The PDK used here is ASAP7 with modified .lib files: the timing, capacitance and power values were changed, while the .lef, .gds and wire RC files are unchanged. All results below are for the modified .lib, and differ from what the original PDK gives.

===== src/rtl/cell_cfg_loader.sv =====
// Framed byte-stream writer for C2/S2 mux cells: validates each
// header/index/payload/checksum record and holds one config word until committed.
module cell_cfg_loader #(
    parameter int N      = 4,
    parameter int NCELLS = 8,
    localparam int CFG_W  = 4 * N + 4,
    localparam int ADDR_W = (NCELLS > 1) ? $clog2(NCELLS) : 1
) (
    input  logic              CLK,
    input  logic              CLR,
    input  logic [7:0]        in_data,
    input  logic              in_valid,
    output logic              in_ready,
    output logic [ADDR_W-1:0] cfg_addr,
    output logic [CFG_W-1:0]  cfg_data,
    output logic              cfg_valid,
    input  logic              cfg_ready,
    output logic              frame_err,
    output logic [7:0]        frame_cnt
);

    localparam int CFG_BYTES = (CFG_W + 7) / 8;
    localparam int CNT_W     = (CFG_BYTES > 1) ? $clog2(CFG_BYTES) : 1;
    localparam logic [CNT_W-1:0] LAST_BYTE = CNT_W'(CFG_BYTES - 1);
    localparam logic [7:0] HEADER = 8'hA5;

    typedef enum logic [2:0] {
        S_HUNT,
        S_INDEX,
        S_PAYLOAD,
        S_CHECK,
        S_HOLD
    } state_t;

    state_t state, state_nxt;

    logic             rdy_en;
    logic [7:0]       idx;
    logic [7:0]       csum;
    logic [CNT_W-1:0] cnt;
    logic [CFG_W-1:0] payload;
    logic             xfer;
    logic             commit;
    logic             idx_ok;
    logic             rec_good;

    // rdy_en keeps in_ready low until the first edge after reset release
    assign in_ready = rdy_en && (state != S_HOLD);
    assign xfer     = in_valid && in_ready;
    assign commit   = cfg_valid && cfg_ready;
    assign idx_ok   = ({24'd0, idx} < 32'(NCELLS));
    assign rec_good = idx_ok && (csum == in_data);

    always_ff @(posedge CLK or negedge CLR) begin
        if (!CLR) state <= S_HUNT;
        else      state <= state_nxt;
    end

    always_comb begin
        state_nxt = state;
        case (state)
            S_HUNT:    if (xfer && in_data == HEADER) state_nxt = S_INDEX;
            S_INDEX:   if (xfer) state_nxt = S_PAYLOAD;
            S_PAYLOAD: if (xfer && cnt == LAST_BYTE) state_nxt = S_CHECK;
            S_CHECK:   if (xfer) state_nxt = rec_good ? S_HOLD : S_HUNT;
            S_HOLD:    if (commit) state_nxt = S_HUNT;
            default:   state_nxt = S_HUNT;
        endcase
    end

    always_ff @(posedge CLK or negedge CLR) begin
        if (!CLR) begin
            rdy_en    <= 1'b0;
            idx       <= '0;
            csum      <= '0;
            cnt       <= '0;
            payload   <= '0;
            cfg_addr  <= '0;
            cfg_data  <= '0;
            cfg_valid <= 1'b0;
            frame_err <= 1'b0;
            frame_cnt <= '0;
        end else begin
            rdy_en    <= 1'b1;
            frame_err <= 1'b0;
            case (state)
                S_INDEX: if (xfer) begin
                    idx  <= in_data;
                    csum <= in_data;
                    cnt  <= '0;
                end
                S_PAYLOAD: if (xfer) begin
                    // only bits below CFG_W are stored; the rest still feed the checksum
                    for (int unsigned i = 0; i < CFG_W; i++) begin
                        if (cnt == CNT_W'(i / 8)) payload[i] <= in_data[3'(i % 8)];
                    end
                    csum <= csum ^ in_data;
                    cnt  <= cnt + 1'b1;
                end
                S_CHECK: if (xfer) begin
                    if (rec_good) begin
                        cfg_valid <= 1'b1;
                        cfg_addr  <= idx[ADDR_W-1:0];
                        cfg_data  <= payload;
                    end else begin
                        frame_err <= 1'b1;
                    end
                end
                S_HOLD: if (commit) begin
                    cfg_valid <= 1'b0;
                    frame_cnt <= frame_cnt + 8'd1;
                end
                default: ;
            endcase
        end
    end

endmodule

===== config.mk =====
export PLATFORM = asap7
export DESIGN_NAME = cell_cfg_loader
export DESIGN_NICKNAME = d
export VERILOG_FILES = /design/src/rtl/cell_cfg_loader.sv
export SDC_FILE = /design/constraint.sdc
export NUM_CORES = 1
export LEC_CHECK = 0
export ABC_CLOCK_PERIOD_IN_PS = 1170
export BUFFER_PORTS_ARGS = -buffer_cell BUFx4_ASAP7_75t_R
export CORE_AREA = 1 1 13.7 13.9
export CORNER = TC
export CTS_BUF_LIST = BUFx16f_ASAP7_75t_R
export DETAILED_ROUTE_END_ITERATION = 16
export DIE_AREA = 0 0 14.7 14.9
export GPL_ROUTABILITY_DRIVEN = 0
export PLACE_DENSITY = 0.56
export SLEW_MARGIN = 0
export SYNTH_ARGS = -nofsm -noshare
export SYNTH_HDL_FRONTEND = slang
export SYNTH_SLANG_ARGS = --single-unit
export TC_NLDM_LIB_FILES = /design/modified/asap7sc7p5t_AO_RVT_TT_nldm_211120.lib /design/modified/asap7sc7p5t_INVBUF_RVT_TT_nldm_220122.lib /design/modified/asap7sc7p5t_OA_RVT_TT_nldm_211120.lib /design/modified/asap7sc7p5t_SIMPLE_RVT_TT_nldm_211120.lib /design/modified/asap7sc7p5t_SEQ_RVT_TT_nldm_220123.lib

===== constraint.sdc =====
# times in ps, capacitances in fF
create_clock -name CLK -period 1170 [get_ports CLK]
set_input_delay 58.5 -clock CLK [delete_from_list [all_inputs] [get_ports CLK]]
set_output_delay 58.5 -clock CLK [all_outputs]
set_load 2 [all_outputs]

===== asap7_excerpts/config.mk =====
# Some lines of asap7/config.mk
# The design's config.mk overrides what is set with ?=.
export DONT_USE_CELLS          = *x1p*_ASAP7* *xp*_ASAP7*
export DONT_USE_CELLS          += SDF* ICG*
export PLACE_DENSITY ?= 0.60
export MIN_ROUTING_LAYER       ?= M2
export MIN_CLK_ROUTING_LAYER   ?= M4
export MAX_ROUTING_LAYER       ?= M7

===== asap7_excerpts/tech.lef =====
# Some lines of asap7/lef/asap7_tech_1x_201209.lef
LAYER M1
  TYPE ROUTING ;
  DIRECTION VERTICAL ;
  PITCH 0.036 ;
  WIDTH 0.018 ;
END M1
LAYER M2
  TYPE ROUTING ;
  DIRECTION HORIZONTAL ;
  WIDTH 0.018 ;
  PITCH 0.045 0.036 ;
END M2
LAYER M3
  TYPE ROUTING ;
  DIRECTION VERTICAL ;
  PITCH 0.036 ;
  WIDTH 0.018 ;
END M3
LAYER M4
  TYPE ROUTING ;
  DIRECTION HORIZONTAL ;
  PITCH 0.048 ;
  WIDTH 0.024 ;
END M4
LAYER M5
  TYPE ROUTING ;
  DIRECTION VERTICAL ;
  PITCH 0.048 ;
  WIDTH 0.024 ;
END M5
LAYER M6
  TYPE ROUTING ;
  DIRECTION HORIZONTAL ;
  PITCH 0.064 ;
  WIDTH 0.032 ;
END M6
LAYER M7
  TYPE ROUTING ;
  DIRECTION VERTICAL ;
  PITCH 0.064 ;
  WIDTH 0.032 ;
  TYPE ROUTING ;
  DIRECTION VERTICAL ;
END M7
# Some lines of asap7/lef/asap7sc7p5t_28_R_1x_220121a.lef
SITE asap7sc7p5t
  CLASS CORE ;
  SIZE 0.054 BY 0.270 ;
END asap7sc7p5t

===== asap7_excerpts/setRC.tcl =====
# Some lines of asap7/setRC.tcl
# kohm/um and fF/um, for estimates until the routed wires are extracted.
set_layer_rc -layer M2 -resistance 4.62311E-02 -capacitance 1.84542E-01
set_layer_rc -layer M3 -resistance 3.63251E-02 -capacitance 1.53955E-01
set_layer_rc -layer M4 -resistance 2.03083E-02 -capacitance 1.89434E-01
set_layer_rc -layer M5 -resistance 1.93005E-02 -capacitance 1.71593E-01
set_layer_rc -layer M6 -resistance 1.18619E-02 -capacitance 1.76146E-01
set_layer_rc -layer M7 -resistance 1.25311E-02 -capacitance 1.47030E-01
set_wire_rc -signal -resistance 3.23151E-02 -capacitance 1.73323E-01
set_wire_rc -clock -resistance 5.13971E-02 -capacitance 1.44549E-01

===== asap7_excerpts/modified/cells.lib =====
/* modified .lib: these are not the original PDK's values */
/* An excerpt, not the whole library; the values are the modified ones that the flow read. It holds,
   for a selection of cell families, the type with the most instances after synthesis of run 1. It
   also covers part of the worst setup path after layout of run 1. Some of that path's arcs have
   their delay table, with only the index points near the path's slews and loads. Of an arc's
   conditions, only those that set its delay on the path are kept. The other tables are samples, cut
   to their first index points. Units and nominal conditions, the same in each file, are given once.
   Other cells, attributes and tables are omitted. */
/* /design/modified/asap7sc7p5t_AO_RVT_TT_nldm_211120.lib (modified) */
library (asap7sc7p5t_AO_RVT_TT_nldm_211120) {
  delay_model : table_lookup;
  capacitive_load_unit (1,ff);
  leakage_power_unit : "1pW";
  time_unit : "1ps";
  voltage_unit : "1V";
  nom_voltage : 0.7;
  lu_table_template (delay_template_7x7_x1) {
    variable_1 : input_net_transition;
    variable_2 : total_output_net_capacitance;
  }
  cell (AO21x1_ASAP7_75t_R) {
    area : 0.08748;
    leakage_power () {
      value : 114.053;
    }
    pin (Y) {
      direction : output;
      function : "(A1 * A2) + (B)";
      timing () {
        related_pin : "A1";
        timing_sense : positive_unate;
        timing_type : combinational;
        cell_rise (delay_template_7x7_x1) {
          index_1 ("5, 10, 20");
          index_2 ("0.72, 1.44");
          values ( \
            "18.3431, 21.9433", \
            "19.5619, 23.1604", \
            "21.8008, 25.4031" \
          );
        }
      }
    }
    pin (A1) {
      direction : input;
      capacitance : 0.594947;
    }
    pin (A2) {
      direction : input;
      capacitance : 0.609921;
    }
    pin (B) {
      direction : input;
      capacitance : 0.610689;
    }
  }
}
/* /design/modified/asap7sc7p5t_INVBUF_RVT_TT_nldm_220122.lib (modified) */
library (asap7sc7p5t_INVBUF_RVT_TT_nldm_211120) {
  lu_table_template (delay_template_7x7_x1) {
    variable_1 : input_net_transition;
    variable_2 : total_output_net_capacitance;
  }
  power_lut_template (power_template_7x7_x1) {
    variable_1 : input_transition_time;
    variable_2 : total_output_net_capacitance;
  }
  cell (BUFx6f_ASAP7_75t_R) {
    area : 0.1458;
    leakage_power () {
      value : 491.126;
    }
    pin (Y) {
      direction : output;
      function : "A";
      timing () {
        related_pin : "A";
        timing_sense : positive_unate;
        timing_type : combinational;
        cell_rise (delay_template_7x7_x1) {
          index_1 ("5, 10, 20");
          index_2 ("2.88, 5.76, 11.52");
          values ( \
            "25.9994, 30.2854, 37.8123", \
            "29.0632, 33.3404, 40.8781", \
            "34.9141, 39.174, 46.6804" \
          );
        }
      }
    }
    pin (A) {
      direction : input;
      capacitance : 1.15476;
    }
  }
  cell (INVx1_ASAP7_75t_R) {
    area : 0.04374;
    leakage_power () {
      value : 49.624;
    }
    pin (Y) {
      direction : output;
      function : "!A";
      timing () {
        related_pin : "A";
        timing_sense : negative_unate;
        timing_type : combinational;
        cell_fall (delay_template_7x7_x1) {
          index_1 ("160, 320");
          index_2 ("1.44, 2.88, 5.76");
          values ( \
            "33.738, 47.9147, 68.8266", \
            "43.7388, 63.2719, 92.1546" \
          );
        }
      }
      internal_power () {
        related_pin : "A";
        rise_power (power_template_7x7_x1) {
          index_1 ("5, 10");
          index_2 ("0.72, 1.44");
          values ( \
            "0.0741614, 0.0761018", \
            "0.0709046, 0.0727352" \
          );
        }
      }
    }
    pin (A) {
      direction : input;
      capacitance : 0.626127;
    }
  }
}
/* /design/modified/asap7sc7p5t_OA_RVT_TT_nldm_211120.lib (modified) */
library (asap7sc7p5t_OA_RVT_TT_nldm_211120) {
  lu_table_template (delay_template_7x7_x1) {
    variable_1 : input_net_transition;
    variable_2 : total_output_net_capacitance;
  }
  power_lut_template (power_template_7x7_x1) {
    variable_1 : input_transition_time;
    variable_2 : total_output_net_capacitance;
  }
  cell (OA21x2_ASAP7_75t_R) {
    area : 0.10206;
    leakage_power () {
      value : 122.697;
    }
    pin (Y) {
      direction : output;
      function : "(A1 * B) + (A2 * B)";
      timing () {
        related_pin : "B";
        timing_sense : positive_unate;
        timing_type : combinational;
        when : "(A1 * !A2)";
        cell_fall (delay_template_7x7_x1) {
          index_1 ("20, 40, 80");
          index_2 ("1.44, 2.88");
          values ( \
            "34.5766, 39.2032", \
            "44.0115, 48.814", \
            "57.0228, 62.1914" \
          );
        }
      }
      internal_power () {
        related_pin : "B";
        when : "(!A1 * A2)";
        rise_power (power_template_7x7_x1) {
          index_1 ("5, 10, 20");
          index_2 ("1.44, 2.88, 5.76");
          values ( \
            "0.139022, 0.14574, 0.152556", \
            "0.136058, 0.142574, 0.149564", \
            "0.132709, 0.135725, 0.143317" \
          );
        }
      }
    }
    pin (A1) {
      direction : input;
      capacitance : 0.64898;
    }
    pin (A2) {
      direction : input;
      capacitance : 0.684322;
    }
    pin (B) {
      direction : input;
      capacitance : 0.670005;
    }
  }
}
/* /design/modified/asap7sc7p5t_SIMPLE_RVT_TT_nldm_211120.lib (modified) */
library (asap7sc7p5t_SIMPLE_RVT_TT_nldm_211120) {
  lu_table_template (delay_template_7x7_x1) {
    variable_1 : input_net_transition;
    variable_2 : total_output_net_capacitance;
  }
  cell (AND3x1_ASAP7_75t_R) {
    area : 0.08748;
    leakage_power () {
      value : 93.7068;
    }
    pin (Y) {
      direction : output;
      function : "(A * B * C)";
      timing () {
        related_pin : "A";
        timing_sense : positive_unate;
        timing_type : combinational;
        cell_rise (delay_template_7x7_x1) {
          index_1 ("5, 10");
          index_2 ("0.72, 1.44");
          values ( \
            "29.5693, 34.6756", \
            "31.3187, 36.4887" \
          );
        }
      }
    }
    pin (A) {
      direction : input;
      capacitance : 0.57796;
    }
    pin (B) {
      direction : input;
      capacitance : 0.541955;
    }
    pin (C) {
      direction : input;
      capacitance : 0.541244;
    }
  }
  cell (NAND2x1_ASAP7_75t_R) {
    area : 0.08748;
    leakage_power () {
      value : 103.096;
    }
    pin (Y) {
      direction : output;
      function : "(!A) + (!B)";
      timing () {
        related_pin : "A";
        timing_sense : negative_unate;
        timing_type : combinational;
        cell_rise (delay_template_7x7_x1) {
          index_1 ("5, 10");
          index_2 ("0.72, 1.44");
          values ( \
            "10.3771, 13.3413", \
            "12.0925, 15.154" \
          );
        }
      }
    }
    pin (A) {
      direction : input;
      capacitance : 1.13871;
    }
    pin (B) {
      direction : input;
      capacitance : 1.13888;
    }
  }
  cell (NOR2x1_ASAP7_75t_R) {
    area : 0.08748;
    leakage_power () {
      value : 105.04;
    }
    pin (Y) {
      direction : output;
      function : "(!A * !B)";
      timing () {
        related_pin : "A";
        timing_sense : negative_unate;
        timing_type : combinational;
        cell_rise (delay_template_7x7_x1) {
          index_1 ("5, 10");
          index_2 ("0.72, 1.44");
          values ( \
            "11.8701, 15.4584", \
            "13.7931, 17.4097" \
          );
        }
      }
    }
    pin (A) {
      direction : input;
      capacitance : 1.41192;
    }
    pin (B) {
      direction : input;
      capacitance : 1.43422;
    }
  }
  cell (OR5x1_ASAP7_75t_R) {
    area : 0.11664;
    leakage_power () {
      value : 87.5772;
    }
    pin (Y) {
      direction : output;
      function : "(A) + (B) + (C) + (D) + (E)";
      timing () {
        related_pin : "B";
        timing_sense : positive_unate;
        timing_type : combinational;
        cell_fall (delay_template_7x7_x1) {
          index_1 ("20, 40, 80, 160");
          index_2 ("5.76, 11.52, 23.04");
          values ( \
            "83.2469, 108.707, 156.07", \
            "88.5966, 114.084, 161.384", \
            "99.0345, 124.637, 172.028", \
            "113.86, 139.94, 188.015" \
          );
        }
      }
    }
    pin (A) {
      direction : input;
      capacitance : 0.707826;
    }
    pin (B) {
      direction : input;
      capacitance : 0.643444;
    }
    pin (C) {
      direction : input;
      capacitance : 0.641168;
    }
    pin (D) {
      direction : input;
      capacitance : 0.642031;
    }
    pin (E) {
      direction : input;
      capacitance : 0.693143;
    }
  }
  cell (OR5x2_ASAP7_75t_R) {
    area : 0.13122;
    pin (Y) {
      direction : output;
      function : "(A) + (B) + (C) + (D) + (E)";
      timing () {
        related_pin : "B";
        timing_sense : positive_unate;
        timing_type : combinational;
        cell_fall (delay_template_7x7_x1) {
          index_1 ("160, 320");
          index_2 ("1.44, 2.88, 5.76");
          values ( \
            "100.003, 106.589, 117.113", \
            "125.517, 132.603, 143.587" \
          );
        }
      }
    }
    pin (A) {
      direction : input;
      capacitance : 0.708434;
    }
    pin (B) {
      direction : input;
      capacitance : 0.643185;
    }
    pin (C) {
      direction : input;
      capacitance : 0.640659;
    }
    pin (D) {
      direction : input;
      capacitance : 0.642738;
    }
    pin (E) {
      direction : input;
      capacitance : 0.693484;
    }
  }
  cell (TIEHIx1_ASAP7_75t_R) {
    area : 0.04374;
    leakage_power () {
      value : 0.824223;
    }
    pin (H) {
      direction : output;
      function : "1";
    }
  }
  cell (XNOR2x2_ASAP7_75t_R) {
    area : 0.16038;
    leakage_power () {
      value : 248.364;
    }
    pin (Y) {
      direction : output;
      function : "(A * B) + (!A * !B)";
      timing () {
        related_pin : "A";
        timing_sense : positive_unate;
        timing_type : combinational;
        when : "B";
        cell_rise (delay_template_7x7_x1) {
          index_1 ("5, 10, 20");
          index_2 ("1.44, 2.88, 5.76");
          values ( \
            "25.6957, 30.0322, 37.4794", \
            "27.0505, 31.3865, 38.8352", \
            "29.6885, 34.0101, 41.431" \
          );
        }
      }
    }
    pin (A) {
      direction : input;
      capacitance : 1.245;
    }
    pin (B) {
      direction : input;
      capacitance : 1.20365;
    }
  }
}
/* /design/modified/asap7sc7p5t_SEQ_RVT_TT_nldm_220123.lib (modified) */
library (asap7sc7p5t_SEQ_RVT_TT_nldm_220123) {
  lu_table_template (delay_template_7x7) {
    variable_1 : input_net_transition;
    variable_2 : total_output_net_capacitance;
  }
  power_lut_template (passive_power_template_7x1) {
    variable_1 : input_transition_time;
  }
  cell (DFFASRHQNx1_ASAP7_75t_R) {
    area : 0.37908;
    leakage_power () {
      value : 343.38;
    }
    pin (QN) {
      direction : output;
      function : "IQN";
      timing () {
        related_pin : "CLK";
        timing_sense : non_unate;
        timing_type : rising_edge;
        cell_rise (delay_template_7x7) {
          index_1 ("20, 40, 80");
          index_2 ("11.52, 23.04, 46.08");
          values ( \
            "198.548, 282.448, 449.593", \
            "208.712, 292.899, 459.489", \
            "223.205, 307.338, 474.257" \
          );
        }
      }
    }
    pin (CLK) {
      direction : input;
      capacitance : 0.657317;
      internal_power () {
        when : "(!D * !RESETN * !SETN * !QN)";
        rise_power (passive_power_template_7x1) {
          index_1 ("5, 10");
          values ( \
            "0.152198, 0.150542" \
          );
        }
      }
    }
    pin (D) {
      direction : input;
      capacitance : 0.797584;
    }
    pin (RESETN) {
      direction : input;
      capacitance : 1.0505;
    }
    pin (SETN) {
      direction : input;
      capacitance : 1.53282;
    }
    ff (IQN,IQNN) {
      clear : "!SETN";
      clocked_on : "CLK";
      next_state : "!D";
      preset : "!RESETN";
    }
  }
}

(results with the modified .lib)
# Word level (Yosys, flattened, before mapping)
# Cells that the tools add are included.
# Widths: inputs -> output; s select.
[op_classes]
add_sub_neg = 2
order_cmp = 1
eq_ne = 16
muxes = 20
bitwise_logic = 1
reduce_logical = 19
[op_table]
columns = ["cell", "n"]
rows = [
  ["$mux 3", 6],
  ["$mux 8", 2],
  ["$pmux 8 s2", 1],
  ["$pmux 3 s5", 1],
  ["$reduce_and 3->1", 5],
  ["$ne 2x2->1 const B", 7],
  ["$add 8x1->8 const B", 1],
  ["$eq 8x8->1", 1],
  ["$eq 8x8->1 const B", 1],
  ["$lt 8x4->1 const B", 1],
  ["$xor 8x8->8", 1],
  ["$eq 3x2->1 const B", 2],
  ["$logic_and 1x1->1", 6],
  ["$mux 1", 6],
  ["$reduce_and 5->1", 1],
  ["$mux 2", 2],
  ["$pmux 2 s2", 1],
  ["$reduce_and 2->1", 2],
  ["$reduce_and 4->1", 1],
  ["$reduce_bool 2->1", 2],
  ["$eq 3x1->1 const B", 1],
  ["$eq 3x3->1 const B", 1],
  ["$logic_not 3->1", 1],
  ["$ne 3x3->1 const B", 1],
  ["other kinds (5)", 5],
]
[word_totals]
ff_bits = 75
in_bits = 12
out_inout_bits = 34
elab_cells = 72

# Logic depth before layout (Yosys ltp)
# Gate-level depths: netlist of run 1.
[logic_depth]
ltp_word = 6
mapped_depth = 7
mapped_depth_nobuf = 4

# Worst setup path after synthesis of run 1
# Ideal clock, no wire load.
[synth_path]
kind = "register -> register"
startpoint = "reg state[2]"
endpoint = "reg idx[0]"
setup_ps = 41.9
arrival_time_ps = 403.8
required_time_ps = 1128.1
slack_ps = 724.3
stages_incl_launch_ff = 6
path_buffers = 2
synth_period_minus_slack_ps = 445.7
cell_sequence = "DFFASRHQNx1 > BUFx3 > OA211x2 > BUFx2 > NAND2x1 > AO21x1"
[synth_via]
elab_chain_cells = 4
elab_cells_between_ends = 5
classes_between = "eq/ne: 2; reduce/logical: 3"
[synth_rtl]
columns = ["element", "line", "text"]
rows = [
  ["start: declaration", "35", "state_t state, state_nxt;"],
  ["start signal: assignment", "56", "else state <= state_nxt;"],
  ["$ne 3x3->1", "48", "assign in_ready = rdy_en && (state != S_HOLD);"],
  ["$logic_and 1x1->1", "48", ""],
  ["$logic_and 1x1->1", "49", "assign xfer = in_valid && in_ready;"],
  ["$reduce_and 2->1 (no line) (*)", "--", ""],
  ["end signal: assignment", "88", "idx <= in_data;"],
  ["end: declaration", "38", "logic [7:0] idx;"],
]
# Mark *: on every way between the ends. The rest lies on a longest branch, timed or not.
# A chain may end at the register's enable or synchronous reset.

# Worst setup path after layout of run 1
[layout_path]
startpoint = "reg state[2]"
endpoint = "reg cfg_data[9]"
[layout_via]
elab_chain_cells = 4
elab_cells_between_ends = 5
classes_between = "eq/ne: 2; reduce/logical: 3"
[layout_rtl]
columns = ["element", "line", "text"]
rows = [
  ["$ne 3x3->1", "48", ""],
  ["$logic_and 1x1->1", "48", ""],
  ["$logic_and 1x1->1", "49", ""],
  ["$reduce_and 3->1 (no line) (*)", "--", ""],
  ["end signal: assignment", "104", "cfg_data <= payload;"],
  ["end: declaration", "15", "output logic [CFG_W-1:0] cfg_data,"],
]
# Marked as above.

# Use of the excerpt's cells after synthesis of run 1
[synth_cells_by_type]
columns = ["lib_cell", "n", "total_area_um2"]
rows = [
  ["DFFASRHQNx1", 75, 28.431],
  ["INVx1", 74, 3.237],
  ["OA21x2", 34, 3.470],
  ["OR5x1", 27, 3.149],
  ["NAND2x1", 24, 2.100],
  ["AO21x1", 22, 1.925],
  ["AND3x1", 18, 1.575],
  ["BUFx6f", 12, 1.750],
  ["XNOR2x2", 8, 1.283],
  ["NOR2x1", 6, 0.525],
  ["OR5x2", 2, 0.262],
  ["TIEHIx1", 1, 0.044],
  ["other types (24)", 103, 11.999],
  ["all cells", 406, 59.749],
]

# Slew, load and delay along the final worst setup path of run 1
# Loads are pin plus wire capacitance. Wire resistance can move a delay away from a plain table lookup.
[layout_launch]
kind = "register -> register"
launch_clk_at_ps = 90.2
[layout_arcs]
columns = ["lib_cell", "arc", "edge_in_out", "wire_delay_in_ps", "input_slew_ps", "fanout", "output_load_fF", "cell_delay_ps", "out_arrival_ps"]
rows = [
  ["DFFASRHQNx1", "CLK to QN", "rise to rise", 0.0, 22.5, 14, 14.54, 220.4, 310.6],
  ["INVx1", "A to Y", "rise to fall", 2.3, 261.0, 3, 2.56, 53.6, 366.5],
  ["OR5x1", "B to Y", "fall to fall", 0.2, 68.9, 23, 18.61, 146.3, 513.0],
  ["OR5x2", "B to Y", "fall to fall", 8.8, 185.5, 1, 0.77, 101.0, 622.7],
  ["OA21x2", "B to Y", "fall to fall", 0.1, 25.3, 1, 0.89, 35.3, 658.1],
]
[layout_path_end]
arrival_time_ps = 658.1
required_time_ps = 1246.6
slack_ps = 588.5

(results with the modified .lib)
==> run summary, run 1 <==
=================================================================================================================
Switching pwr                                                                                              116 µW
Peak fanout along the critical path                                                                            23
Final TNS setup                                                                                              0 ps
Inst Count DP                                                                                                 583
Capturing element type of the critical path                                                             flip-flop
Sequential share of the synthesized area                                                                    0.476
Relative slew slack                                                                                         0.184
Family with the most delay on the worst path                                                         simple AND/OR/NAND/NOR gates
Remaining antenna violation count after routing                                                                 0
Minimum hold slack                                                                                        13.2 ps
Cts repair resizes                                                                                              0
Synth unique cells                                                                                             36
Die area                                                                                                  219 µm²
Total power                                                                                                243 µW
# rows                                                                                                         47
WL/cell                                                                                                   1.94 µm
Detailed Routing Iterations Pass 1                                                                              3
Yosys warnings                                                                                                  1
WP data arrival                                                                                            658 ps
Static Leak                                                                                             0.0535 µW
Clock tree buffer depth                                                                                         2
Worst clock skew                                                                                          6.62 ps
IO buf count                                                                                                   45
Class of the tightest hold or removal check                                                                in2reg
Horiz. Die Dim                                                                                            14.7 µm
Non-filler instance count after layout                                                                        600
Critical path's slowest cell                                                                         DFFASRHQNx1_ASAP7_75t_R
DRC viols                                                                                                       0
Largest voltage drop on the vdd net                                                                    0.000770 V
Fill count                                                                                                    819
Height of the die                                                                                         14.9 µm
Synthesized netlist cell count                                                                                406
Maximum number of pins on one net before global-route repair                                                   51
Shortest clock period the worst path allows after layout                                                   582 ps
Element type at the critical path start                                                                 flip-flop
Setup slack of the worst register-to-register path                                                         588 ps
Mean post-synth cell area                                                                               0.147 µm²
Arithmetic-cell share of the synthesized area counting full adders, half adders and majority gates              0
Area fraction in and, or, nand and nor cells after synthesis                                                0.197
Syn Std Cell Area                                                                                        59.7 µm²
Ratio of total power to cell area                                                                     3510 nW/µm²
Final Worst Setup Slack                                                                                    588 ps
Global-route total usage across every layer                                                                0.0671
Layout area overhead                                                                                        16.2%
Number of global-route vias before repair                                                                    3492
Number of max-cap violations                                                                                    0
GR Layer Usage M2                                                                                           0.159
Initial drt markers                                                                                            89
CP peak stage delay                                                                                        220 ps
Number of buffers added by the clock tree synthesis step                                                        9
Clock tree sinks                                                                                               75
Period Utilization, post-route                                                                              0.497
GR Util M4                                                                                                 0.0171
Pre-CTS worst setup slack                                                                                  612 ps
Clock Latency Late Sink                                                                                     91 ps
GRT overflow                                                                                                    0
Result of the run                                                                                    complete, no violations
CTS root buf                                                                                         BUFx16f_ASAP7_75t_R
Share of cells above drive strength 1                                                                       0.255
Starting density of the core                                                                                0.373
Main combinational cell family by area after synthesis                                               simple AND/OR/NAND/NOR gates
Final Max Tran Viols                                                                                            0
CTS tree                                                                                                     done
Clk slew on worst S/H paths                                                                                 22 ps
H-tree levels                                                                                                   3
Unrepaired setup endpoints after global routing                                                             false
Global-route layer with the greatest usage                                                                     M2
Xor-xnor portion of the synthesized cell area                                                              0.0586
Number of register bits inferred by synthesis                                                                  75
Clock Power Share                                                                                           0.328
Routed wire length                                                                                        1.17 mm
Ant diodes                                                                                                      0
WS Path Type                                                                                              reg2reg
Most used cells in the layout excluding fill and tap cells                                           TIEHIx1_ASAP7_75t_R, DFFASRHQNx1_ASAP7_75t_R, INVx1_ASAP7_75t_R
Final Hold Fails                                                                                                0
Global-route M3 utilization                                                                                 0.125
Nets                                                                                                          513
Wire length of the first global-routing pass                                                              1.84 mm
Worst endpoint required time                                                                              1247 ps
Compound-cell area share of the yosys netlist                                                               0.131
Setup-failing EPs final                                                                                         0
Vias post-DR                                                                                                 3886
Maximum operating frequency                                                                              1.72 GHz
Sw frac                                                                                                     0.477
I/O pin total                                                                                                  46
Combinational group share of total power                                                                    0.385
Number of buffer and inverter stages on the critical path                                                       1
Cell chain of the critical path                                                                      INVx1, OR5x1, OR5x2, OA21x2
Total internal power                                                                                       127 µW
Transition time at the pin with the least slew margin                                                      261 ps
Vias per cell                                                                                                6.48
Core footprint                                                                                            160 µm²
Part of the total power dissipated in sequential elements                                                   0.288
Most frequent standard cell in the layout excluding fill and tap cells                               TIEHIx1_ASAP7_75t_R
Half-perimeter wire length after placement                                                                 802 µm
=================================================================================================================
area by class of cell:
type / count / area (µm²) / area share
clock buffer: 9 / 2.89 / 0.0416
clock inverter: 7 / 0.525 / 0.00756
inverter: 78 / 3.50 / 0.0504
multi-input combinational: 213 / 23.1 / 0.333
sequential: 75 / 28.4 / 0.410
tap: 94 / 2.74 / 0.0395
tie: 76 / 3.32 / 0.0479
timing repair buffer: 48 / 4.86 / 0.0700
power by group through the flow:
stage	Clock, µW	Sequential (µW)	Combinational [µW]
floorplan	0	62.8	95.5
global route	83.9	71.4	98.9
global placement	0	70.6	92.0
finish	79.8	70.0	93.7
detailed placement	0	71.1	93.0
CTS	80.7	70.1	93.4
repair_timing:
| item | in CTS | in global routing |
|---|---|---|
| setup buffers | 0 | 0 |
| hold buffers | 1 | 0 |
| hold endpoints to repair | 49 | 0 |
cell usage after synthesis, drive strengths merged:
| library cell | instances | area share |
|---|---|---|
| DFFASRHQN | 75 | 0.48 |
| AOI21 | 1 | 0.0020 |
| NAND3 | 4 | 0.011 |
| OA21 | 34 | 0.058 |
| AND3 | 18 | 0.026 |
| XOR2 | 9 | 0.025 |
| XNOR2 | 12 | 0.033 |
| NAND2 | 26 | 0.040 |
| BUF | 39 | 0.078 |
| TIEHI | 1 | 0.00073 |
| OAI21 | 8 | 0.016 |
| OR4 | 8 | 0.014 |
| OR3 | 12 | 0.018 |
| OR5 | 29 | 0.057 |
| AND4 | 5 | 0.0088 |
| OA211 | 3 | 0.0059 |
| INV | 78 | 0.059 |
| AND5 | 2 | 0.0068 |
| AO21 | 22 | 0.032 |
| OR2 | 2 | 0.0029 |
| AND2 | 3 | 0.0044 |
| AO32 | 9 | 0.018 |
| NOR2 | 6 | 0.0088 |
per-stage QoR:
step | area, µm² | utilization
finish | 69.4 | 0.433
global placement | 65.9 | 0.411
detailed placement | 65.9 | 0.411
floorplan | 63.0 | -
global route | 69.4 | 0.433
CTS | 69.4 | 0.433
worst paths after layout:
path / start / endpoint / cells past startpoint
max: state[2] / cfg_data[9] / 4
min: cfg_ready / state[2] / 3
max reg2reg: state[2] / cfg_data[9] / 4
min reg2reg: idx[5] / idx[5] / 1
max in group asynchronous: CLR / cfg_data[9] / 3
min in group asynchronous: CLR / cfg_data[16] / 2
state kept, by name (all words and copies together), names as in the netlist:
signal,cells
cfg_data,20
payload,20
csum,8
frame_cnt,8
idx,8
cfg_addr,3
state,3
cnt,2
cfg_valid,1
frame_err,1
rdy_en,1
metal layers:
metal  wire [µm]  up-vias  share of wire
M1             -     1453              -
M2           487     2211           0.42
M3           562      183           0.48
M4            76       39          0.065
M5            40        0          0.034
M6             0        0              0
M7             0        -              0
tightest hold or removal path: cells and delay by family:
family | cells | cell delay, ps
buf+inv | 1 | 37
simple gates | 1 | 13
compound gates | 1 | 24
logic make-up after synthesis:
family                    Yosys count
DFF                                75
buffers and inverters             117
xor gates and xnor gates           21
and+or+nand+nor                   115
other                               1
AOI/OAI and AO/OA                  77
No activity file was read; power rests on OpenSTA's default activity.
==> inputs of run 2 (changes only) <==
- ABC_CLOCK_PERIOD_IN_PS: 1170 -> 496
- PLACE_DENSITY: 0.56 -> 0.58
- clock period: 1170 -> 496 ps (I/O delays scaled with it)
(results with the modified .lib)
==> run 2 against run 1 <==
  * Count of clock-buffer cells in the layout unchanged
  * Flip-flop and latch count did not move
  * Wire length grew 0.86%
  * Die area is the same
  * Via count increased by 4.2%
  * Setup slack worse by 580 ps
  * Non-clock buffer count is 30 higher
  * First-iteration DRC count down 29%
  * Global-route usage is 0.12 points higher
  * Sequential share of layout area decreased by 1.6 points
  * Utilization grew 1.7 points
  * Clock power up 130%
==> run summary, run 2 (synthesis gave the netlist of run 1 again) <==
=====================================================================================
Result of the run                                                        complete, no violations
Class of the tightest hold or removal check                                    in2reg
Post-CTS Setup Bufs                                                                 0   unchanged
GRT overflow                                                                        0   unchanged
DRC viols                                                                           0   unchanged
Global-route total usage across every layer                                    0.0683   +0.00119
Final Hold Fails                                                                    0   unchanged
CTS root buf                                                             BUFx16f_ASAP7_75t_R
Transition time at the pin with the least slew margin                          203 ps   -58.0 ps
WS Path Type                                                                  reg2reg
Number of buffer and inverter stages on the critical path                           1   unchanged
Remaining antenna violation count after routing                                     0   unchanged
Core footprint                                                                160 µm²   unchanged
Routed wire length                                                            1.18 mm   +0.86%
Starting density of the core                                                    0.373   unchanged
Detailed Routing Iterations Pass 1                                                  4   +1
WP data arrival                                                                538 ps   -120 ps
Largest voltage drop on the vdd net                                         0.00216 V   +180%
Layout area overhead                                                            20.8%
CP peak stage delay                                                            140 ps   -81 ps
Registers with the most flip-flops                                       cfg_data (20), payload (20)
Element type at the critical path start                                     flip-flop
Maximum operating frequency                                                  2.07 GHz   +20%
Peak fanout along the critical path                                                16   -30%
Relative slew slack                                                             0.365   +0.181
Clock Latency Late Sink                                                         90 ps   about the same
M3 WL                                                                          604 µm   +7.5%
Post-Route Utilization                                                          0.450   +0.0175
M4 wire len                                                                     84 µm   +11%
Pre-CTS worst setup slack                                                     2.53 ps   -609 ps
Ratio of total power to cell area                                         8100 nW/µm²   +130%
Final TNS setup                                                                  0 ps   unchanged
Capturing element type of the critical path                                 flip-flop
Number of max-cap violations                                                        0   unchanged
Height of the die                                                             14.9 µm   unchanged
Vias post-DR                                                                     4049   +4.2%
Wire length of the first global-routing pass                                  1.89 mm   +2.8%
Period Utilization, post-route                                                  0.976   +0.479
Critical path's slowest cell                                             DFFASRHQNx1_ASAP7_75t_R
Most used cells in the layout excluding fill and tap cells               INVx1_ASAP7_75t_R, TIEHIx1_ASAP7_75t_R, DFFASRHQNx1_ASAP7_75t_R
WL/cell                                                                       1.87 µm   -3.9%
Final Max Tran Viols                                                                0   unchanged
Horiz. Die Dim                                                                14.7 µm   unchanged
Initial drt markers                                                                63   -29%
IO buf count                                                                       45   unchanged
Final Worst Setup Slack                                                       12.0 ps   -577 ps
Nets                                                                              543   +5.8%
M2 routed wirelength after detailed routing                                    450 µm   -7.6%
Maximum number of pins on one net before global-route repair                       51   unchanged
Inst Count DP                                                                     602   +3.3%
Total power                                                                    585 µW   +140%
Number of global-route vias before repair                                        3792   +8.6%
Vias per cell                                                                    6.43   -0.77%
# rows                                                                             47   unchanged
H-tree levels                                                                       3   unchanged
Worst clock skew                                                              7.07 ps   +0.457 ps
Die area                                                                      219 µm²   unchanged
Worst endpoint required time                                                   550 ps   -697 ps
Clk slew on worst S/H paths                                                     21 ps   -2 ps
Number of buffers added by the clock tree synthesis step                            9   unchanged
Half-perimeter wire length after placement                                     854 µm   +6.4%
I/O pin total                                                                      46   unchanged
Share of cells above drive strength 1                                           0.295   +0.0398
Unrepaired setup endpoints after global routing                                 false
Non-filler instance count after layout                                            630   +5.0%
Shortest clock period the worst path allows after layout                       484 ps   -97.5 ps
Family with the most delay on the worst path                             simple AND/OR/NAND/NOR gates
Static Leak                                                                 0.0587 µW   +9.7%
Cell chain of the critical path                                          BUFx3, NAND3x1, OR5x1, OA21x2
Most frequent standard cell in the layout excluding fill and tap cells   INVx1_ASAP7_75t_R
Ant diodes                                                                          0   unchanged
Clock tree sinks                                                                   75   unchanged
CTS tree                                                                         done
Setup-failing EPs final                                                             0   unchanged
Clock tree buffer depth                                                             2   unchanged
=====================================================================================
[run 2: final timing paths]
check,from,to,slack (ps),depth (start not counted)
worst max-delay path,state[0],payload[1],12,4
worst min-delay path,in_valid,state[0],4,4
worst max register to register,state[0],payload[1],12,4
worst min register to register,idx[5],idx[5],103,1
max in group asynchronous,CLR,cfg_data[19],380,4
min in group asynchronous,CLR,frame_cnt[1],20,4
[run 2: per-stage QoR]
step / instance area (µm²) / hold WS (ps)
after detailed placement: 67.9 / 56.8
after global routing: 72.2 / 4.21
after CTS: 72.1 / 0.964
after global placement: 67.9 / 57.4
after floorplan: 63.0 / -13.9
final: 72.2 / 3.94
[run 2: repair_timing]
action                                  CTS  global route
endpoints found under the setup margin    2             8
hold buffers                             12             0
endpoints found under the hold margin    61             0
[run 2: power by group]
part | total, µW | switching [µW] | internal [µW]
logic | 248 | 150 | 98.3
registers | 154 | 34.4 | 120
clock network | 183 | 89.8 | 92.7
[run 2: layout make-up]
| class | count | area, µm² |
|---|---|---|
| fillers | 825 | 88.2 |
| flip-flops and latches | 75 | 28.4 |
| multi-input cells | 213 | 23.2 |
| repair buffers | 78 | 7.71 |
| inverters | 78 | 3.50 |
| tie cells | 76 | 3.32 |
| clock buffers | 9 | 2.89 |
| well taps | 94 | 2.74 |
| clock inverters | 7 | 0.394 |
[run 2: worst min-delay path, cell delays in order]
cell and delay, ps:
BUFx4_ASAP7_75t_R 44, NAND2x1_ASAP7_75t_R 17, NAND3x1_ASAP7_75t_R 19, OAI21x1_ASAP7_75t_R 15
[run 2: metal layers]
layer / global-route usage / part of all wire / up-vias
M1: - / - / 1516
M2: 0.150 / 0.38 / 2287
M3: 0.139 / 0.51 / 209
M4: 0.0206 / 0.071 / 37
M5: 0.0240 / 0.031 / 0
M6: 0 / 0 / 0
M7: 0 / 0 / -
==> inputs of run 3 (changes only) <==
- ABC_AREA: not set -> 1
- ABC_CLOCK_PERIOD_IN_PS: 496 -> 630
- CORE_AREA: 1 1 13.7 13.9 -> 1 1 14.1 14.3
- DIE_AREA: 0 0 14.7 14.9 -> 0 0 15.1 15.3
- PLACE_DENSITY: 0.58 -> 0.55
- clock period: 496 -> 630 ps (I/O delays scaled with it)
(results with the modified .lib)
==> run 3 against run 2 <==
  * Sequential power shrank 18%
  * Critical path type unchanged
  * Fmax shrank 12%
  * Setup slack gained 71 ps
  * Utilization shrank 0.22 points
  * Wire length shrank 9.3%
==> run summary, run 3 <==
=====================================================================================
Result of the run                                                        complete, no violations
Clock tree buffer depth                                                             2   unchanged
Synthesized netlist cell count                                                    446   +9.9%
Total power                                                                    484 µW   -17%
Fill count                                                                        913   +11%
Class of the tightest hold or removal check                                  in2async
Number of register bits inferred by synthesis                                      75   unchanged
WL/cell                                                                       1.59 µm   -15%
Mean post-synth cell area                                                   0.143 µm²   -3.0%
Vias per cell                                                                    5.58   -13%
IO buf count                                                                       45   unchanged
Height of the die                                                             15.3 µm   +2.7%
Number of max-cap violations                                                        0   unchanged
Half-perimeter wire length after placement                                     785 µm   -8.1%
Ys flop type                                                             DFFASRHQNx1_ASAP7_75t_R
Vias post-DR                                                                     3756   -7.2%
Most numerous cell in the Yosys netlist                                  INVx1_ASAP7_75t_R
Number of buffers added by the clock tree synthesis step                            9   unchanged
Yosys warnings                                                                      1   unchanged
Final TNS setup                                                                  0 ps   unchanged
R2R Path End                                                              cfg_data[7]
Die area                                                                      231 µm²   +5.5%
Period Utilization, post-route                                                  0.869   -0.107
Initial drt markers                                                                63   unchanged
Setup crit start                                                             state[2]
Ratio of total power to cell area                                         6380 nW/µm²   -21%
Maximum operating frequency                                                  1.83 GHz   -12%
M3 WL                                                                          515 µm   -15%
Setup slack of the worst register-to-register path                              82 ps   +71 ps
Area share of the largest cell type after synthesis                             0.447   -0.0292
Share of cells above drive strength 1                                           0.213   -0.0816
Starting density of the core                                                    0.376   +0.00325
Endpoint of the most critical setup path                                  cfg_data[7]
Most common library cells after synthesis                                INVx1_ASAP7_75t_R, NAND2x1_ASAP7_75t_R, DFFASRHQNx1_ASAP7_75t_R
Clock tree sinks                                                                   75   unchanged
I/O pin total                                                                      46   unchanged
Remaining antenna violation count after routing                                     0   unchanged
Nets                                                                              584   +7.6%
Static Leak                                                                 0.0614 µW   +4.5%
H-tree levels                                                                       3   unchanged
Wire length of the first global-routing pass                                  1.76 mm   -7.0%
Number of global-route vias before repair                                        3662   -3.4%
Layout area overhead                                                            19.2%
Capturing element type of the critical path                                 flip-flop
GRT overflow                                                                        0   unchanged
M4 wire len                                                                     65 µm   -23%
Setup-failing EPs final                                                             0   unchanged
Worst clock skew                                                              6.84 ps   -0.232 ps
# rows                                                                             48   +2.1%
Post-Route Utilization                                                          0.448   -0.00217
Synth unique cells                                                                 31   -14%
DRC viols                                                                           0   unchanged
WS Path Type                                                                  reg2reg
Detailed Routing Iterations Pass 1                                                  2   -2
Horiz. Die Dim                                                                15.1 µm   +2.7%
Syn Std Cell Area                                                            63.7 µm²   +6.5%
Registers with the most flip-flops                                       cfg_data (20), payload (20)
Core footprint                                                                169 µm²   +5.6%
Worst endpoint required time                                                   685 ps   +135 ps
Largest voltage drop on the vdd net                                         0.00179 V   -17%
Sequential share of the synthesized area                                        0.447   -0.0292
Global-route total usage across every layer                                    0.0601   -0.00822
Final Max Tran Viols                                                                0   unchanged
WP data arrival                                                                603 ps   +65 ps
Relative slew slack                                                             0.463   +0.0976
Transition time at the pin with the least slew margin                          172 ps   -31.2 ps
Worst R2R Start                                                              state[2]
M2 routed wirelength after detailed routing                                    446 µm   -0.89%
Element type at the critical path start                                     flip-flop
Unrepaired setup endpoints after global routing                                 false
Count of cells along the worst register-to-register path                            9   +5
Ant diodes                                                                          0   unchanged
Routed wire length                                                            1.07 mm   -9.3%
Most frequent standard cell in the layout excluding fill and tap cells   INVx1_ASAP7_75t_R
Peak fanout along the critical path                                                24   +8
Biggest area contributors in the synthesized netlist                     DFFASRHQNx1_ASAP7_75t_R, NAND2x1_ASAP7_75t_R, NAND3x1_ASAP7_75t_R
Clk slew on worst S/H paths                                                     22 ps   about the same
Most used cells in the layout excluding fill and tap cells               INVx1_ASAP7_75t_R, NAND2x1_ASAP7_75t_R, TIEHIx1_ASAP7_75t_R
Area leader, netlist                                                     DFFASRHQNx1_ASAP7_75t_R
CTS tree                                                                         done
Clock Latency Late Sink                                                         90 ps   about the same
Final Hold Fails                                                                    0   unchanged
Shortest clock period the worst path allows after layout                       548 ps   +63.5 ps
Maximum number of pins on one net before global-route repair                       46   -9.8%
Post-synth ARST share                                                            1.00   unchanged
CTS root buf                                                             BUFx16f_ASAP7_75t_R
=====================================================================================
run 3: cell types whose count changed in the layout (fill, tap and decap cells not counted), moves of 9 or more:
cell / change
NAND3x1_ASAP7_75t_R: +26
AND3x1_ASAP7_75t_R: -16
AND2x2_ASAP7_75t_R: +9
AO21x1_ASAP7_75t_R: +19
OR5x1_ASAP7_75t_R: -26
NAND2x1_ASAP7_75t_R: +58
AO32x1_ASAP7_75t_R: -9
NOR2x1_ASAP7_75t_R: +30
BUFx3_ASAP7_75t_R: -14
OA21x2_ASAP7_75t_R: -30
run 3: where the power goes:
group | total, µW | switching, µW | internal, µW | leakage (µW)
sequential | 126 | 29.4 | 96.2 | 0.0146
combinational | 209 | 136 | 73.6 | 0.0407
clock | 149 | 74.8 | 74.1 | 0.00610
total | 484 | 240 | 244 | 0.0614
run 3: repair_timing:
item | 4_1_cts | 5_1_grt
hold buffers | 11 | 0
endpoints found under the hold margin | 44 | 0
setup buffers | 0 | 0
setup endpoints to repair | 0 | 0
run 3: through the flow:
step | hold WS [ps] | instances | cell area (µm²) | worst slack [ps]
finish | 8.17 | 673 | 75.9 | 82.5
floorplan | -7.23 | 521 | 66.9 | 174
CTS | 9.35 | 673 | 75.9 | 83.6
global placement | 46.8 | 646 | 71.6 | 90.0
global route | 7.93 | 673 | 75.9 | 60.6
detailed placement | 46.6 | 646 | 71.6 | 80.7
run 3: worst min-delay path by stage:
stage,from,cells past startpoint,slack (ps),to
2_1_floorplan,CLR,0,-7,cfg_addr[0]
3_3_place_gp,CLR,1,47,rdy_en
3_5_place_dp,CLR,1,47,rdy_en
4_1_cts,CLR,3,9,rdy_en
5_1_grt,CLR,3,8,rdy_en
6_report,CLR,3,8,rdy_en
run 3: logic make-up (layout without fill, tap and decap cells):
logic type | Yosys count | count (layout) | synth area share
and+or+nand+nor | 190 | 190 | 0.318
buffers and inverters | 111 | 167 | 0.116
DFF | 75 | 75 | 0.447
AOI/OAI and AO/OA | 55 | 55 | 0.0829
xor gates and xnor gates | 14 | 14 | 0.0357
other | 1 | 76 | 0.000687
run 3: area by class of cell:
type / count / area [µm²] / share of cell area
Sequential cell: 75 / 28.4 / 0.375
Multi-Input combinational cell: 259 / 27.8 / 0.366
Timing Repair Buffer: 59 / 5.83 / 0.0768
Inverter: 92 / 4.27 / 0.0563
Tie cell: 76 / 3.32 / 0.0438
Clock buffer: 9 / 2.89 / 0.0380
Tap cell: 96 / 2.80 / 0.0369
Clock inverter: 7 / 0.539 / 0.00711
run 3: layer usage:
layer,share of wire,track usage
M5,0.037,0.0243
M2,0.42,0.136
M3,0.48,0.116
M6,0,0
M7,0,0
M4,0.061,0.0174
run 3: critical path: stages, from the launching register on:
cell	delay, ps
DFFASRHQNx1_ASAP7_75t_R	120
INVx1_ASAP7_75t_R	49
NAND3x2_ASAP7_75t_R	29
NAND3x2_ASAP7_75t_R	48
INVx3_ASAP7_75t_R	45
NAND2x2_ASAP7_75t_R	30
INVx4_ASAP7_75t_R	35
NAND3x2_ASAP7_75t_R	87
NAND2x1_ASAP7_75t_R	24
NAND2x1_ASAP7_75t_R	22
